$ cat config.mk
export PLATFORM = asap7
export DESIGN_NAME = usb_tx_arbiter_flat
export DESIGN_NICKNAME = d
export VERILOG_FILES = /design/src/rtl/usb_arb_pkg.sv /design/src/rtl/usb_tx_arbiter_if.sv /design/src/rtl/usb_rr_pick.sv /design/src/rtl/usb_tx_arbiter.sv /design/src/flat_wrapper.sv
export SDC_FILE = /design/constraint.sdc
export NUM_CORES = 1
export LEC_CHECK = 0
export BUFFER_PORTS_ARGS = -buffer_cell BUFx2_ASAP7_75t_R
export CORE_ASPECT_RATIO = 1.1
export CORE_MARGIN = 1
export CORE_UTILIZATION = 40
export CORNER = BC
export CTS_CLUSTER_SIZE = 14
export DETAILED_ROUTE_END_ITERATION = 8
export SLEW_MARGIN = 20
export SYNTH_ARGS = -nofsm -noshare
export SYNTH_HDL_FRONTEND = slang
export SYNTH_SLANG_ARGS = --single-unit
$ cat constraint.sdc
# times in ps, capacitances in fF
create_clock -name clk -period 250 [get_ports clk]
set_input_delay 12.5 -clock clk [delete_from_list [all_inputs] [get_ports clk]]
set_output_delay 12.5 -clock clk [all_outputs]
set_load 0.5 [all_outputs]
$ cat src/rtl/usb_arb_pkg.sv
// Shared types and constants for the USB transmit arbiter.
// Holds the FSM encoding, the output-stage payload and the round-robin slot helper.
package usb_arb_pkg;

  localparam int unsigned MAX_REQ       = 4;
  localparam int unsigned OWNER_W       = 2;
  localparam int unsigned BURST_W       = 8;
  localparam int unsigned MAX_BURST_DEF = 64;

  typedef enum logic [0:0] {
    ST_IDLE  = 1'b0,
    ST_GRANT = 1'b1
  } arb_state_t;

  typedef struct packed {
    logic       valid;
    logic [7:0] data;
  } send_beat_t;

  // Requester index visited k steps after last_owner, wrapping at n.
  function automatic int unsigned rr_slot(input logic [OWNER_W-1:0] last_owner,
                                          input int unsigned k,
                                          input int unsigned n);
    return (32'(last_owner) + k) % n;
  endfunction

endpackage

$ cat src/rtl/usb_tx_arbiter_if.sv
// Byte-stream requester bus and device send channel of the USB transmit arbiter.
// master = test sources / device side, slave = arbiter.
interface usb_tx_arbiter_if #(
  parameter int unsigned NUM_REQ = 2
);

  logic [8*NUM_REQ-1:0] req_data;
  logic [NUM_REQ-1:0]   req_valid;
  logic [NUM_REQ-1:0]   req_last;
  logic [NUM_REQ-1:0]   req_ready;
  logic [7:0]           send_data;
  logic                 send_valid;
  logic                 send_ready;
  logic [NUM_REQ-1:0]   grant;
  logic                 busy;

  modport master (
    output req_data, req_valid, req_last, send_ready,
    input  req_ready, send_data, send_valid, grant, busy
  );

  modport slave (
    input  req_data, req_valid, req_last, send_ready,
    output req_ready, send_data, send_valid, grant, busy
  );

endinterface

$ cat src/rtl/usb_rr_pick.sv
// Combinational round-robin picker: first set request after last_owner, wrapping.
// Returns a one-hot winner, all zero when nothing is requesting.
module usb_rr_pick
  import usb_arb_pkg::*;
#(
  parameter int unsigned NUM_REQ = 2
) (
  input  logic [NUM_REQ-1:0] req,
  input  logic [OWNER_W-1:0] last_owner,
  output logic [NUM_REQ-1:0] winner
);

  always_comb begin
    logic found;
    winner = '0;
    found  = 1'b0;
    // k = NUM_REQ lands back on last_owner, so it only wins when alone.
    for (int unsigned k = 1; k <= NUM_REQ; k++) begin
      for (int unsigned i = 0; i < NUM_REQ; i++) begin
        if (!found && req[i] && (i == rr_slot(last_owner, k, NUM_REQ))) begin
          winner[i] = 1'b1;
          found     = 1'b1;
        end
      end
    end
  end

endmodule

$ cat src/rtl/usb_tx_arbiter.sv
// Round-robin arbiter merging NUM_REQ byte streams onto one device send channel.
// Grants whole packets, capped at MAX_BURST bytes, through a single output register.
module usb_tx_arbiter
  import usb_arb_pkg::*;
#(
  parameter int unsigned NUM_REQ   = 2,
  parameter int unsigned MAX_BURST = MAX_BURST_DEF
) (
  input logic             clk,
  input logic             rst,
  input logic             usb_rstn,
  usb_tx_arbiter_if.slave bus
);

  arb_state_t           state_q, state_d;
  logic [OWNER_W-1:0]   owner_q, owner_d;
  logic [OWNER_W-1:0]   last_owner_q, last_owner_d;
  logic [NUM_REQ-1:0]   grant_q, grant_d;
  logic [BURST_W-1:0]   burst_q, burst_d;
  send_beat_t           beat_q, beat_d;
  logic                 busy_q, busy_d;

  logic [NUM_REQ-1:0]   pick;
  logic [OWNER_W-1:0]   pick_idx;
  logic                 owner_valid;
  logic                 owner_last;
  logic [7:0]           owner_data;
  logic                 slot_free;
  logic [NUM_REQ-1:0]   ready_c;

  usb_rr_pick #(
    .NUM_REQ (NUM_REQ)
  ) u_pick (
    .req        (bus.req_valid),
    .last_owner (last_owner_q),
    .winner     (pick)
  );

  // Winner index and the current owner's byte lane.
  always_comb begin
    pick_idx    = '0;
    owner_valid = 1'b0;
    owner_last  = 1'b0;
    owner_data  = 8'h00;
    for (int unsigned i = 0; i < NUM_REQ; i++) begin
      if (pick[i]) begin
        pick_idx = OWNER_W'(i);
      end
      if (owner_q == OWNER_W'(i)) begin
        owner_valid = bus.req_valid[i];
        owner_last  = bus.req_last[i];
        owner_data  = bus.req_data[8*i +: 8];
      end
    end
  end

  assign slot_free = ~beat_q.valid | bus.send_ready;

  // Next-state, grant bookkeeping and output stage.
  always_comb begin
    state_d      = state_q;
    owner_d      = owner_q;
    last_owner_d = last_owner_q;
    grant_d      = grant_q;
    burst_d      = burst_q;
    beat_d       = beat_q;
    ready_c      = '0;

    if (beat_q.valid && bus.send_ready) begin
      beat_d.valid = 1'b0;
    end

    if (!usb_rstn) begin
      // Link down: drop everything except the round-robin history.
      state_d      = ST_IDLE;
      grant_d      = '0;
      burst_d      = '0;
      beat_d.valid = 1'b0;
    end else begin
      case (state_q)
        ST_IDLE: begin
          if (|pick) begin
            state_d = ST_GRANT;
            owner_d = pick_idx;
            grant_d = pick;
            burst_d = '0;
          end
        end
        ST_GRANT: begin
          ready_c = grant_q & {NUM_REQ{slot_free}};
          if (owner_valid && slot_free) begin
            beat_d.valid = 1'b1;
            beat_d.data  = owner_data;
            burst_d      = burst_q + BURST_W'(1);
            if (owner_last || (burst_q == BURST_W'(MAX_BURST - 1))) begin
              state_d      = ST_IDLE;
              grant_d      = '0;
              burst_d      = '0;
              last_owner_d = owner_q;
            end
          end
        end
        default: begin
          state_d = ST_IDLE;
          grant_d = '0;
        end
      endcase
    end
  end

  assign busy_d = (state_d == ST_GRANT) | beat_d.valid;

  always_ff @(posedge clk or posedge rst) begin
    if (rst) begin
      state_q      <= ST_IDLE;
      owner_q      <= '0;
      last_owner_q <= OWNER_W'(NUM_REQ - 1);
      grant_q      <= '0;
      burst_q      <= '0;
      beat_q       <= '0;
      busy_q       <= 1'b0;
    end else begin
      state_q      <= state_d;
      owner_q      <= owner_d;
      last_owner_q <= last_owner_d;
      grant_q      <= grant_d;
      burst_q      <= burst_d;
      beat_q       <= beat_d;
      busy_q       <= busy_d;
    end
  end

  assign bus.req_ready  = ready_c;
  assign bus.send_data  = beat_q.data;
  assign bus.send_valid = beat_q.valid;
  assign bus.grant      = grant_q;
  assign bus.busy       = busy_q;

endmodule

$ cat src/flat_wrapper.sv
// flat-port wrapper written by rule: the top's interface ports become plain ports
module usb_tx_arbiter_flat import usb_arb_pkg::*;
#(
  parameter int unsigned NUM_REQ   = 2,
  parameter int unsigned MAX_BURST = MAX_BURST_DEF
)
  (clk, rst, usb_rstn, bus_req_data, bus_req_valid, bus_req_last, bus_send_ready, bus_req_ready, bus_send_data, bus_send_valid, bus_grant, bus_busy);
  usb_tx_arbiter_if #(.NUM_REQ(NUM_REQ)) bus_i ();
  input logic clk;
  input logic rst;
  input logic usb_rstn;
  input wire logic [$bits(bus_i.req_data)-1:0] bus_req_data;
  input wire logic [$bits(bus_i.req_valid)-1:0] bus_req_valid;
  input wire logic [$bits(bus_i.req_last)-1:0] bus_req_last;
  input wire logic [$bits(bus_i.send_ready)-1:0] bus_send_ready;
  output wire logic [$bits(bus_i.req_ready)-1:0] bus_req_ready;
  output wire logic [$bits(bus_i.send_data)-1:0] bus_send_data;
  output wire logic [$bits(bus_i.send_valid)-1:0] bus_send_valid;
  output wire logic [$bits(bus_i.grant)-1:0] bus_grant;
  output wire logic [$bits(bus_i.busy)-1:0] bus_busy;
  assign bus_i.req_data = bus_req_data;
  assign bus_i.req_valid = bus_req_valid;
  assign bus_i.req_last = bus_req_last;
  assign bus_i.send_ready = bus_send_ready;
  assign bus_req_ready = bus_i.req_ready;
  assign bus_send_data = bus_i.send_data;
  assign bus_send_valid = bus_i.send_valid;
  assign bus_grant = bus_i.grant;
  assign bus_busy = bus_i.busy;
  usb_tx_arbiter #(.NUM_REQ(NUM_REQ), .MAX_BURST(MAX_BURST)) u_core (.clk(clk), .rst(rst), .usb_rstn(usb_rstn), .bus(bus_i));
endmodule
==> impl_metrics.ini, run 1 <==
[cells_and_area]
syn2layout_area_growth_pct = 30.2
fin_nets = 224
layout-drive-gt1-share_pct = 46.2
fill_cells = 260
num_antenna_cells = 0
fin_cells = 251

[die]
die_area_um2 = 77.2
start_util_pct = 40.9
die_w_um = 8.47
coreArea_um2 = 45.1
ioPinCount = 38
die_h_um = 9.12
rows = 26

[yosys]
synth_flop_cell = DFFASRHQNx1
yosys_warnings = 1
synth_most_common_cell = DFFASRHQNx1
syn-instance-count = 135
ys_seq_elements = 23
syn_area_per_cell_um2 = 0.137
async_flop_share_pct = 100
synth_area_leader_cell = DFFASRHQNx1
ys_top_cells_by_area = DFFASRHQNx1, OA21x2, OR2x2, OA211x2, AO21x1
syn-cell-area_um2 = 18.4
yosys.area.top_type_share_pct = 47.3
synth_seq_area_share_pct = 47.3
ys_types = 19
synth_common_cells = DFFASRHQNx1, INVx1, OR2x2, OA21x2, AO21x1

[setup_path]
required_ps = 284
reg2reg_to = u_core.burst_q[2]
critPathArrivalTime_ps = 255
crit_fanout = 9
r2r-start = u_core.burst_q[0]
critPathKind = register to register
r2r_cells = 5
rrSetupSlack_ps = 29
worst_setup_path_start_kind = register
end_kind = register

[sta]
hold_viol = 0
fin_setup_tns_ps = 0
worst_slew_pin_slew_ps = 146
post-route-min-period_ps = 221
rsz0062_at_grt = false
finalSetupViolCount = 0
fmax_mhz = 4530
drv_slew = 0
clock_skew_ps = 3.88
min_period_over_period_pct = 88.3
relSlewSlack_pct = 54.3

[placed_design]
placedCellCount = 244
portBuffers = 37
globalplace.congestion = 0.493
dp_hpwl_um = 267

[worst_hold_path]
hold_depth = 4
min_to = u_core.owner_q[0]
hold_path.class = primary input to register
hp-start = bus_req_valid[1]

[global_routing]
grt_max_degree = 24
gr-total-overflow = 0
grt_pass1_wl_um = 595
grt_use_total_pct = 6.16
grt_pass1_vias = 1386

[detailed_routing]
m4_length_um = 25
top_layer = M5
viasPerCell = 5.68
drt_wl_total_um = 350
drc_errors = 0
route.m3.wl_um = 177
ant_nets = 0
drt_iter0_markers = 27
firstDrtPassIters = 3
drt-m2-wl_um = 128
wire_per_inst_um = 1.39
vias = 1426

[cts]
post_cts.repair.setup_buffers = 0
cts_tree = built
clk_pin_slew_ps = 29
cts_sinks = 23
htreeDepth = 1
holdBufCountCts = 3
clock-root-buffer = BUFx2
numCtsBuffers = 3
clockBufferDepth = 2
clock_latency_ps = 36
cts_resized = 0

[power]
worst_ir_drop_vdd_uv = 2790
p_per_area_mw_per_mm2 = 17600
leakage_nw = 11.7

[outcome]
outcome = finished clean

[job]
maxCapViolCount = 0
==> metal layers <==
metal | up-vias | GRT usage (%)
M6 | 0 | 0
M2 | 773 | 13.5
M3 | 74 | 12.3
M4 | 28 | 1.61
M7 | - | 0
M1 | 551 | -
M5 | 0 | 2.75
==> stage by stage <==
stage / setup slack, ps / utilization, % / hold WS, ps / instance area [um2] / power (W)
global placement: 35.9 / 52.1 / 30.9 / 23.5 / 0.000361
finish: 29.1 / 53.2 / 8.58 / 24.0 / 0.000421
detailed placement: 33.2 / 52.1 / 31.4 / 23.5 / 0.000362
CTS: 30.3 / 53.2 / 7.81 / 24.0 / 0.000425
global route: 23.6 / 53.2 / 8.79 / 24.0 / 0.000438
floorplan: 45.0 / - / 12.6 / 19.4 / 0.000306
==> how the worst max path moves through the flow <==
stage	from	endpoint	cells past startpoint
final	u_core.burst_q[0]	u_core.burst_q[2]	5
after global routing	u_core.burst_q[0]	u_core.burst_q[6]	5
after CTS	u_core.burst_q[0]	u_core.burst_q[6]	5
after detailed placement	u_core.burst_q[0]	u_core.burst_q[2]	5
after global placement	u_core.burst_q[0]	u_core.burst_q[2]	5
after floorplan	u_core.burst_q[0]	u_core.burst_q[2]	5
==> cells by family (layout without fill, tap and decap cells) <==
logic type             after synthesis  in the layout  share of synthesized area (%)
AOI/OAI and AO/OA                   43             43                           24.4
buffers and inverters               23             65                           6.09
DFF                                 23             23                           47.3
other                                1             23                          0.237
and+or+nand+nor                     45             45                           21.9
==> cell type report <==
cell class / count / area [um2] / area share, %
multi-input combinational: 88 / 8.54 / 35.6
timing repair buffer: 42 / 3.09 / 12.9
sequential: 23 / 8.72 / 36.3
tie: 23 / 1.01 / 4.19
inverter: 19 / 0.831 / 3.46
tap: 52 / 1.52 / 6.32
clock buffer: 4 / 0.292 / 1.22
==> critical path, cell delays in order (launching register included) <==
cell and delay (ps):
DFFASRHQNx1 59, OR4x1 39, OR3x2 31, OA211x2 30, AO21x2 27, OA211x2 32
==> sequential cells by signal, summed over array words and instances, names as in the netlist <==
| signal | cells |
|---|---|
| u_core.bus.send_valid | 1 |
| u_core.owner_q | 1 |
| u_core.bus.send_data | 8 |
| u_core.bus.busy | 1 |
| u_core.burst_q | 8 |
| u_core.last_owner_q | 1 |
| u_core.state_q | 1 |
| u_core.bus.grant | 2 |
==> where the power goes <==
group	switching, W	internal, W
clock network	0.0000413	0.0000215
registers	0.0000167	0.000160
logic	0.0000810	0.000101
total	0.000139	0.000282
==> cell usage in the layout, fill, tap and decap left out <==
| cell | n |
|---|---|
| OR2x2 | 14 |
| AO21x2 | 1 |
| OR4x1 | 1 |
| AND3x1 | 3 |
| DFFASRHQNx1 | 23 |
| NOR2x1 | 5 |
| TIEHIx1 | 23 |
| INVx1 | 19 |
| NAND2x1 | 4 |
| AND2x2 | 9 |
| AOI21x1 | 2 |
| OR3x2 | 1 |
| NOR3x1 | 1 |
| BUFx3 | 2 |
| OA21x2 | 12 |
| OA211x2 | 9 |
| OAI21x1 | 8 |
| BUFx2 | 44 |
| OR3x1 | 7 |
| AO21x1 | 11 |
Power figures use the tool's default switching activity.
==> run 2: changes to the inputs <==
--- a/config.mk
+++ b/config.mk
@@ -12,6 +12,7 @@
 export CORNER = BC
 export CTS_CLUSTER_SIZE = 14
 export DETAILED_ROUTE_END_ITERATION = 8
+export MAX_ROUTING_LAYER = M5
 export SLEW_MARGIN = 20
 export SYNTH_ARGS = -nofsm -noshare
 export SYNTH_HDL_FRONTEND = slang
==> run 2 against run 1 <==
First-iteration DRC count shrank 41%. Combinational power barely moved. Setup slack worse by 0.070 ps. Global-route usage is 2.0 points higher. Sequential cell count did not move. Die area stayed put. Design area is the same. Sequential share of layout area unchanged. Critical path type unchanged. Critical endpoint is now u_core.burst_q[6].
==> impl_metrics.ini, run 2 (synthesis gave the netlist of run 1 again) <==
[job]
maxCapViolCount = 0

[power]
leakage_nw = 11.7
worst_ir_drop_vdd_uv = 3080
p_sw_w = 0.000139
p_comb_share_pct = 43.2
p_per_area_mw_per_mm2 = 17500
p_int_w = 0.000282
power.share.sequential_pct = 42.0
p_clk_share_pct = 14.8
swShare_pct = 32.9

[cts]
cts_tree = built
numCtsBuffers = 3
clk_pin_slew_ps = 27
htreeDepth = 1
clockBufferDepth = 2
clock_latency_ps = 36
clock-root-buffer = BUFx2
cts_sinks = 23

[setup_path]
cp-endpoint = u_core.burst_q[6]
cp_slowest_cell = DFFASRHQNx1
r2r_cells = 5
path_cells = OR4x1, OR3x2, OA211x2, AO21x2, OA211x2
r2r-start = u_core.burst_q[0]
end_kind = register
cp_top_family = compound AO/OA/AOI/OAI gates
crit_fanout = 9
crit_buf_inv = 0
worst_setup_path_start_kind = register
reg2reg_to = u_core.burst_q[6]
critPathKind = register to register
cp_common_cell = OA211x2
crit_start = u_core.burst_q[0]
critPathArrivalTime_ps = 255
max_stage_delay_ps = 59
required_ps = 284
rrSetupSlack_ps = 29
cp.depth = 5

[cells_and_area]
fin_nets = 224
fill_cells = 274
layout_commonest_cell = BUFx2
num_antenna_cells = 0
syn2layout_area_growth_pct = 30.2
fin_cells = 251
final_cell_mix = BUFx2, DFFASRHQNx1, TIEHIx1, INVx1, OR2x2
final_core_util_pct = 53.2
layout-drive-gt1-share_pct = 46.2

[detailed_routing]
route.m3.wl_um = 169
wire_per_inst_um = 1.39
firstDrtPassIters = 3
drc_errors = 0
drt_iter0_markers = 16
ant_nets = 0
drt-m2-wl_um = 133
viasPerCell = 5.55
vias = 1394
m4_length_um = 21
drt_wl_total_um = 350

[placed_design]
portBuffers = 37
dp_hpwl_um = 273
dp_slack_ps = 33.7
placedCellCount = 244
globalplace.congestion = 0.534

[outcome]
outcome = finished clean

[die]
die_area_um2 = 77.2
coreArea_um2 = 45.1
die_h_um = 9.12
die_w_um = 8.47
rows = 26
ioPinCount = 38
start_util_pct = 40.9

[sta]
post-route-min-period_ps = 221
fin_setup_tns_ps = 0
drv_slew = 0
worst_slack_ps = 29.1
relSlewSlack_pct = 54.9
min_period_over_period_pct = 88.4
hold_viol = 0
rsz0062_at_grt = false
worst_slew_pin_slew_ps = 144
fmax_mhz = 4530
clock_skew_ps = 3.89
finalSetupViolCount = 0

[worst_hold_path]
hold_path.class = primary input to async pin

[global_routing]
grt_pass1_vias = 1367
grt_pass1_wl_um = 601
grt_use_total_pct = 8.14
gr-total-overflow = 0
grt_max_degree = 24
-- run 2: power groups by stage --
stage                     clock (W)  combinational (W)  sequential [W]
after floorplan                   0           0.000129        0.000177
after global routing      0.0000674           0.000192        0.000179
after detailed placement          0           0.000181        0.000181
after global placement            0           0.000180        0.000181
final                     0.0000622           0.000182        0.000177
after CTS                 0.0000633           0.000184        0.000177
-- run 2: repair_timing --
action                                 CTS  global route
hold buffers                             3             0
setup endpoints to repair                0             0
gates resized for setup                  0             0
endpoints found under the hold margin    2             0
setup buffers                            0             0
-- run 2: worst min-delay path by stage --
stage | slack (ps) | start | cells after the start | to
after floorplan | 13 | usb_rstn | 1 | u_core.bus.send_valid
after global placement | 31 | usb_rstn | 2 | u_core.bus.send_valid
after detailed placement | 31 | usb_rstn | 2 | u_core.bus.send_valid
after CTS | 8 | bus_req_valid[1] | 4 | u_core.owner_q[0]
after global routing | 8 | bus_req_valid[1] | 4 | u_core.owner_q[0]
final | 9 | rst | 2 | u_core.bus.send_data[7]
-- run 2: metrics by stage --
stage	cell area [um2]	power (W)	hold WS (ps)
after detailed placement	23.5	0.000363	31.3
final	24.0	0.000421	8.71
after global placement	23.5	0.000361	30.9
after floorplan	19.4	0.000306	12.6
after CTS	24.0	0.000424	7.82
after global routing	24.0	0.000438	7.98
-- run 2: final cells by class --
| class | instances | area, um2 | area share (%) |
|---|---|---|---|
| sequential | 23 | 8.72 | 36.3 |
| multi-input combinational | 88 | 8.54 | 35.6 |
| timing repair buffer | 42 | 3.09 | 12.9 |
| tap | 52 | 1.52 | 6.32 |
| tie | 23 | 1.01 | 4.19 |
| inverter | 19 | 0.831 | 3.46 |
| clock buffer | 4 | 0.292 | 1.22 |
-- run 2: routing by layer --
layer | global-route usage (%) | share of wire (%) | vias up
M1 | - | - | 551
M2 | 13.4 | 38 | 758
M3 | 12.4 | 48 | 56
M6 | - | 0 | 0
M4 | 1.66 | 6.0 | 29
M5 | 3.16 | 7.1 | 0
M7 | - | 0 | -
==> run 3: changes to the inputs <==
--- a/config.mk
+++ b/config.mk
@@ -8,11 +8,12 @@
 export BUFFER_PORTS_ARGS = -buffer_cell BUFx2_ASAP7_75t_R
 export CORE_ASPECT_RATIO = 1.1
 export CORE_MARGIN = 1
-export CORE_UTILIZATION = 40
+export CORE_UTILIZATION = 53
 export CORNER = BC
 export CTS_CLUSTER_SIZE = 14
 export DETAILED_ROUTE_END_ITERATION = 8
 export MAX_ROUTING_LAYER = M5
+export PLACE_DENSITY = 0.81
 export SLEW_MARGIN = 20
 export SYNTH_ARGS = -nofsm -noshare
 export SYNTH_HDL_FRONTEND = slang
==> run 3 against run 2 <==
Utilization rose by 19 points. Register-to-register slack improved by 2 ps. Design area fell by 0.97%. Largest cell class unchanged. Critical path type unchanged. Wire length rose by 5.7%. Non-clock buffer count did not move.
==> impl_metrics.ini, run 3 (synthesis gave the netlist of run 1 again) <==
[setup_path]
path_cells = OR4x1, OR3x2, OA211x2, AO21x2, OA211x2
cp-endpoint = u_core.burst_q[2]
critPathArrivalTime_ps = 254
cp_slowest_cell = DFFASRHQNx1
r2r_cells = 5
max_stage_delay_ps = 60
r2r-start = u_core.burst_q[0]
worst_setup_path_start_kind = register
critPathKind = register to register
crit_start = u_core.burst_q[0]
rrSetupSlack_ps = 31
crit_fanout = 9
required_ps = 285
reg2reg_to = u_core.burst_q[2]
cp_common_cell = OA211x2
end_kind = register

[cts]
clock_latency_ps = 35
post_cts.repair.setup_buffers = 0
cts_resized = 0
clock-root-buffer = BUFx2
clk_pin_slew_ps = 27
clockBufferDepth = 2
cts_tree = built
numCtsBuffers = 3
htreeDepth = 1
cts_sinks = 23

[worst_hold_path]
hold_path.class = primary input to async pin

[placed_design]
placedCellCount = 236
portBuffers = 37
dp_hpwl_um = 284
globalplace.congestion = 0.603

[cells_and_area]
fin_cells = 243
syn2layout_area_growth_pct = 29.0
layout-drive-gt1-share_pct = 46.2
final_cell_mix = BUFx2, DFFASRHQNx1, TIEHIx1, INVx1, OR2x2
num_antenna_cells = 0
layout_commonest_cell = BUFx2
fin_nets = 224

[die]
ioPinCount = 38
die_area_um2 = 62.4
die_w_um = 7.62
start_util_pct = 55.8
rows = 22
die_h_um = 8.18
coreArea_um2 = 33.0

[global_routing]
use_m4_pct = 2.30
grt_pass1_wl_um = 604
gr-total-overflow = 0
grt_use_m3_pct = 16.2
use_m2_pct = 14.8
grt_max_degree = 24
globalRoute.busiestLayer = M3
grt_use_total_pct = 9.68
grt_pass1_vias = 1360

[detailed_routing]
wire_per_inst_um = 1.52
route.m3.wl_um = 196
drt_iter0_markers = 36
drc_errors = 0
firstDrtPassIters = 3
drt-m2-wl_um = 127
ant_nets = 0
drt_wl_total_um = 370
viasPerCell = 5.79
m4_length_um = 29
vias = 1407

[sta]
post-route-min-period_ps = 219
clock_skew_ps = 2.85
min_period_over_period_pct = 87.5
rsz0062_at_grt = false
relSlewSlack_pct = 55.0
fin_setup_tns_ps = 0
finalSetupViolCount = 0
drv_slew = 0
fmax_mhz = 4570
hold_viol = 0
worst_slew_pin_slew_ps = 144

[power]
worst_ir_drop_vdd_uv = 11200
p_per_area_mw_per_mm2 = 17800
p_clk_share_pct = 14.9
leakage_nw = 11.7
power.share.sequential_pct = 41.8
p_sw_w = 0.000141
p_int_w = 0.000282
swShare_pct = 33.3
p_comb_share_pct = 43.3

[outcome]
outcome = finished clean

[job]
maxCapViolCount = 0
==> run 3: cell type report <==
class,instances,area (um2)
inverters,19,0.831
flip-flops and latches,23,8.72
well taps,44,1.28
multi-input cells,88,8.54
clock buffers,4,0.292
repair buffers,42,3.09
tie cells,23,1.01
fillers,186,9.27
==> run 3: worst min-delay path by stage <==
stage	from	to	slack [ps]	cells after the start
2_1_floorplan	usb_rstn	u_core.bus.send_valid	13	1
3_3_place_gp	usb_rstn	u_core.bus.send_valid	31	2
5_1_grt	bus_req_valid[1]	u_core.owner_q[0]	7	4
6_report	rst	u_core.bus.send_data[6]	6	2
3_5_place_dp	usb_rstn	u_core.bus.send_valid	31	2
4_1_cts	bus_req_valid[1]	u_core.owner_q[0]	8	4
==> run 3: timing repair <==
item | in CTS | in global routing
endpoints found under the setup margin | 0 | 0
endpoints found under the hold margin | 2 | 0
hold buffers | 3 | 0
==> run 3: routing by layer <==
metal,share of wire (%),vias to the layer above
M2,34,760
M4,7.8,20
M1,-,551
M5,4.6,0
M3,53,76
M7,0,-
M6,0,0
==> run 3: power by group through the flow <==
stage	Combinational, W	Sequential [W]	Clock [W]
after floorplan	0.000129	0.000177	0
after global placement	0.000181	0.000180	0
after detailed placement	0.000183	0.000181	0
after CTS	0.000185	0.000177	0.0000639
after global routing	0.000193	0.000179	0.0000675
final	0.000183	0.000177	0.0000629
==> run 3: critical path: cells and delay by family, from the launching register on <==
kind	cells	cell delay [ps]
simple gates	2	70
flops	1	60
compound gates	3	87
==> run 3: through the flow <==
step	utilization (%)	area [um2]	setup WS, ps	hold slack, ps	power, W
2_1_floorplan	-	19.4	45.0	12.6	0.000306
3_3_place_gp	70.4	23.3	36.2	31.2	0.000361
3_5_place_dp	70.4	23.3	33.8	31.3	0.000363
4_1_cts	71.9	23.8	32.4	7.98	0.000426
5_1_grt	71.9	23.8	25.3	7.00	0.000439
6_report	71.9	23.8	31.4	5.91	0.000423
